## src/rtl/mips_bus_arbiter.sv

```systemverilog
// rtl/mips_bus_arbiter.sv - two-master Avalon arbiter (fetch m0, data m1) onto one shared memory slave; ARB_ROUND_ROBIN_EN selects round-robin IDLE tie-break
module mips_bus_arbiter (
   input  logic        clk,
   input  logic        reset,
   // port 0: instruction fetch master
   input  logic [31:0] m0_address,
   input  logic [31:0] m0_writedata,
   input  logic        m0_read,
   input  logic        m0_write,
   input  logic [3:0]  m0_byteenable,
   output logic        m0_waitrequest,
   output logic [31:0] m0_readdata,
   // port 1: data load/store master
   input  logic [31:0] m1_address,
   input  logic [31:0] m1_writedata,
   input  logic        m1_read,
   input  logic        m1_write,
   input  logic [3:0]  m1_byteenable,
   output logic        m1_waitrequest,
   output logic [31:0] m1_readdata,
   // shared memory slave
   output logic [31:0] s_address,
   output logic [31:0] s_writedata,
   output logic        s_read,
   output logic        s_write,
   output logic [3:0]  s_byteenable,
   input  logic        s_waitrequest,
   input  logic [31:0] s_readdata,
   // status
   output logic [1:0]  grant,
   output logic        protocol_err
);

   typedef enum logic [1:0] {
      IDLE = 2'd0,
      OWN0 = 2'd1,
      OWN1 = 2'd2
   } state_t;

   state_t state;
   state_t state_next;

   // 0 = m0 completed last, 1 = m1 completed last
   logic last_owner;
   logic last_owner_next;

   logic m0_req;
   logic m1_req;
   logic tie_pick_m1;
   logic proto_viol;

   assign m0_req = m0_read | m0_write;
   assign m1_req = m1_read | m1_write;

   // a read+write pair on either port is a master bug worth latching
   assign proto_viol = (m0_read & m0_write) | (m1_read & m1_write);

`ifdef ARB_ROUND_ROBIN_EN
   // alternate: the port that did not finish last wins the tie
   assign tie_pick_m1 = ~last_owner;
`else
   // data port always wins a tie so loads/stores are never starved by fetch
   assign tie_pick_m1 = 1'b1;
`endif

   assign grant       = {state == OWN1, state == OWN0};
   assign m0_readdata = s_readdata;
   assign m1_readdata = s_readdata;

   // state, last-owner and sticky error registers
   always_ff @(posedge clk) begin
      if (reset) begin
         state        <= IDLE;
         last_owner   <= 1'b1;
         protocol_err <= 1'b0;
      end else begin
         state        <= state_next;
         last_owner   <= last_owner_next;
         protocol_err <= protocol_err | proto_viol;
      end
   end

   // next-state: hold ownership until completion or the owner withdraws
   always_comb begin
      state_next      = state;
      last_owner_next = last_owner;
      case (state)
         IDLE: begin
            if (m0_req && m1_req) begin
               state_next = tie_pick_m1 ? OWN1 : OWN0;
            end else if (m0_req) begin
               state_next = OWN0;
            end else if (m1_req) begin
               state_next = OWN1;
            end
         end
         OWN0: begin
            if (!m0_req) begin
               state_next = IDLE;
            end else if (!s_waitrequest) begin
               last_owner_next = 1'b0;
               state_next      = m1_req ? OWN1 : IDLE;
            end
         end
         OWN1: begin
            if (!m1_req) begin
               state_next = IDLE;
            end else if (!s_waitrequest) begin
               last_owner_next = 1'b1;
               state_next      = m0_req ? OWN0 : IDLE;
            end
         end
         default: begin
            state_next = IDLE;
         end
      endcase
   end

   // slave mux and waitrequest steering; reset forces the bus quiet
   always_comb begin
      s_address      = 32'd0;
      s_writedata    = 32'd0;
      s_byteenable   = 4'd0;
      s_read         = 1'b0;
      s_write        = 1'b0;
      m0_waitrequest = 1'b1;
      m1_waitrequest = 1'b1;
      case (state)
         OWN0: begin
            s_address      = m0_address;
            s_writedata    = m0_writedata;
            s_byteenable   = m0_byteenable;
            s_write        = m0_write;
            s_read         = m0_read & ~m0_write;
            m0_waitrequest = s_waitrequest;
         end
         OWN1: begin
            s_address      = m1_address;
            s_writedata    = m1_writedata;
            s_byteenable   = m1_byteenable;
            s_write        = m1_write;
            s_read         = m1_read & ~m1_write;
            m1_waitrequest = s_waitrequest;
         end
         default: begin
         end
      endcase
      if (reset) begin
         s_read         = 1'b0;
         s_write        = 1'b0;
         m0_waitrequest = 1'b1;
         m1_waitrequest = 1'b1;
      end
   end

endmodule
```

## config.mk

```make
export PLATFORM = asap7
export DESIGN_NAME = mips_bus_arbiter
export DESIGN_NICKNAME = d
export VERILOG_FILES = /design/src/rtl/mips_bus_arbiter.sv
export SDC_FILE = /design/constraint.sdc
export NUM_CORES = 1
export LEC_CHECK = 0
export BUFFER_PORTS_ARGS = -buffer_cell BUFx2_ASAP7_75t_R
export CAP_MARGIN = 25
export CORE_AREA = 1 1 9.7 9.9
export CORNER = TC
export DETAILED_ROUTE_END_ITERATION = 12
export DIE_AREA = 0 0 10.7 10.9
export PLACE_DENSITY = 0.77
export SKIP_CTS_REPAIR_TIMING = 1
export SYNTH_ARGS = -nofsm -noshare
export SYNTH_HDL_FRONTEND = slang
export SYNTH_SLANG_ARGS = --single-unit
```

## constraint.sdc

```tcl
# times in ps, capacitances in fF
create_clock -name clk -period 370 [get_ports clk]
set_clock_uncertainty 10 [all_clocks]
set_input_delay 37 -clock clk [delete_from_list [all_inputs] [get_ports clk]]
set_output_delay 37 -clock clk [all_outputs]
set_load 2 [all_outputs]
```

==> impl_metrics.toml <==
[placed_design]
io_buffers = 217
gp_congestion = 0.593
post-dp-hpwl_um = 694

[job]
max-cap-violations = 0

[sta]
timing.final.crit_share = 0.912
setup_viol = 0
max_freq_ghz = 2.96
finalSetupTns_ps = 0
maxSlewHeadroom = 0.518
report.final.slew_viol_count = 0
worstMarginPinSlew_ps = 154
hold_viol_final = 0
rsz0062_at_grt = "false"
hold_ws_ps = 32.9
min_period_ps = 337

[clock_tree]
clockBufferDepth = 2
htree_num_levels = 1
cts_tree = "built"
clock-sinks = 3
cts_made_buffers = 3
clk_pin_slew_worst_paths_ps = 9
cts_root_buf = "BUFx2"
clkLatencyLatePin_ps = 34

[floorplan]
placementRows = 32
die-width_um = 10.7
core_um2 = 74.6
start_util = 0.264
die_h_um = 10.9
die_area_um2 = 117
io_pins = 314

[finish]
syn_to_final_growth_pct = 59.3
final_nets = 497
antenna_cells = 0
drive_above_1_share = 0.907

[route]
wirelength_um = 792
drc = 0
first_iter_violations = 45
drtAntennaViolNets = 0
dr.pass1.iters = 4
wl_per_cell_um = 2.06
vias_per_cell = 6.30
vias = 2426

[synthesis]
yosys-top-cells-area = "AO22x2 44%, BUFx2 25%, AO22x1 6.7%, DFFHQNx1 4.4%, BUFx12f 2.7%"
yosys.area.top_type_share = 0.437
syn_area_per_cell_um2 = 0.111
syn_nets = 353
yosysUniqueCellTypes = 21
synth_seq_area_share = 0.0444
ys_warn_count = 1
syn_inst = 178
synth_area_leader_cell = "AO22x2"
netlist_area_um2 = 19.7
ys_seq_elements = 3

[pwr]
pwr-share-seq = 0.095
combPwrFrac = 0.780
power_density_mw_per_mm2 = 4070
p_leak_nw = 29.0
p_switching_w = 0.0000488
power_frac_clock = 0.125
p_sw_frac = 0.382
intPower_w = 0.0000790
ir_drop_mv = 0.656

[global_route]
grt_pass1_vias = 2439
grt_overflow = 0
grt_max_degree = 70
grt_pass1_wl_um = 1190
track_usage = 0.0769

[critical_path]
critPathCaptureType = "primary output"
critPathSlowestCell = "DFFHQNx1"
setup.worst_path.class = "flop to primary output"
required_ps = 323
startpoint_type = "flop"
cp_num_buf_inv = 2
worst_ep_arrival_time_ps = 290
critPathMaxFanout = 69
path_cells = "INVx3 > AND2x4 > AO22x2 > BUFx2"
max_stage_delay_ps = 76
cp_top_family = "flip-flops"

[outcome]
outcome = "complete, no violations"

[worst_hold_path]
hp-class = "input port to flop"
[cell families after synthesis]
logic type	count (synthesis)	share of synthesized area
AO/OA/AOI/OAI	76	0.542
buffers and inverters	85	0.338
flip-flops	3	0.0444
AND/OR/NAND/NOR	14	0.0755
[layer usage]
metal  GRT usage  vias to the layer above  routed length (um)  part of all wire
M5        0.0492                       37                  98              0.12
M4        0.0723                      160                 175              0.22
M1             -                      901                   -                 -
M3         0.126                      273                 287              0.36
M2         0.128                     1055                 215              0.27
M6        0.0171                        0                  15             0.019
M7             0                        -                   0                 0
[worst reg2reg max path: cells and delay by family, from the launching register on]
kind	cells	stage delay, ps
and+or+nand+nor	2	60
DFF	1	76
buffers and inverters	1	22
[power groups by stage]
stage,combinational [W],sequential (W),clock (W)
after global routing,0.000104,0.0000122,0.0000168
after CTS,0.000100,0.0000121,0.0000160
after global placement,0.0000995,0.0000122,0
after floorplan,0.0000720,0.0000121,0
after detailed placement,0.000100,0.0000123,0
final,0.0000997,0.0000121,0.0000160
[path summary, 6_finish.rpt]
kind                            slack [ps]  cells past startpoint    startpoint              end
worst max-delay path                    33                      4      state[0]  s_writedata[28]
worst min register to register          58                      2  protocol_err     protocol_err
worst max register to register         190                      3      state[0]         state[0]
worst min-delay path                    33                      2       m1_read         state[1]
[Yosys cell counts, drive strengths merged]
cell	number
AND2	2
AND3	2
AND4	2
AND5	3
AO21	1
AO22	69
BUF	78
DFFHQN	3
INV	7
NOR2	1
OA21	4
OA211	1
OA22	1
OR2	1
OR3	1
OR4	2
[through the flow]
| stage | instances | area (um2) | utilization | worst slack (ps) | power (W) |
|---|---|---|---|---|---|
| detailed placement | 381 | 31.1 | 0.416 | 90.3 | 0.000113 |
| global route | 385 | 31.4 | 0.420 | 37.6 | 0.000133 |
| global placement | 381 | 31.1 | 0.416 | 94.4 | 0.000112 |
| CTS | 385 | 31.4 | 0.420 | 53.9 | 0.000128 |
| floorplan | 178 | 19.7 | - | 138 | 0.0000842 |
| finish | 385 | 31.4 | 0.420 | 32.7 | 0.000128 |
[layout make-up]
class	count	area [um2]
Sequential cell	3	0.875
Multi-Input combinational cell	90	12.2
Tap cell	64	1.87
Timing Repair Buffer	217	15.8
Clock buffer	4	0.292
Inverter	7	0.365
Fill cell	369	43.3
[cells in the final DEF (no fill, tap or decap), drive strengths merged, types with 2 or more instances in the layout]
master,n
BUF,221
AO22,69
INV,7
OA21,4
AND5,3
DFFHQN,3
AND2,2
AND3,2
AND4,2
OR4,2
[flip-flops by register name, summed over array words and instances (netlist names)]
register / cells
state: 2
protocol_err: 1
No activity file was read; power rests on OpenSTA's default activity.
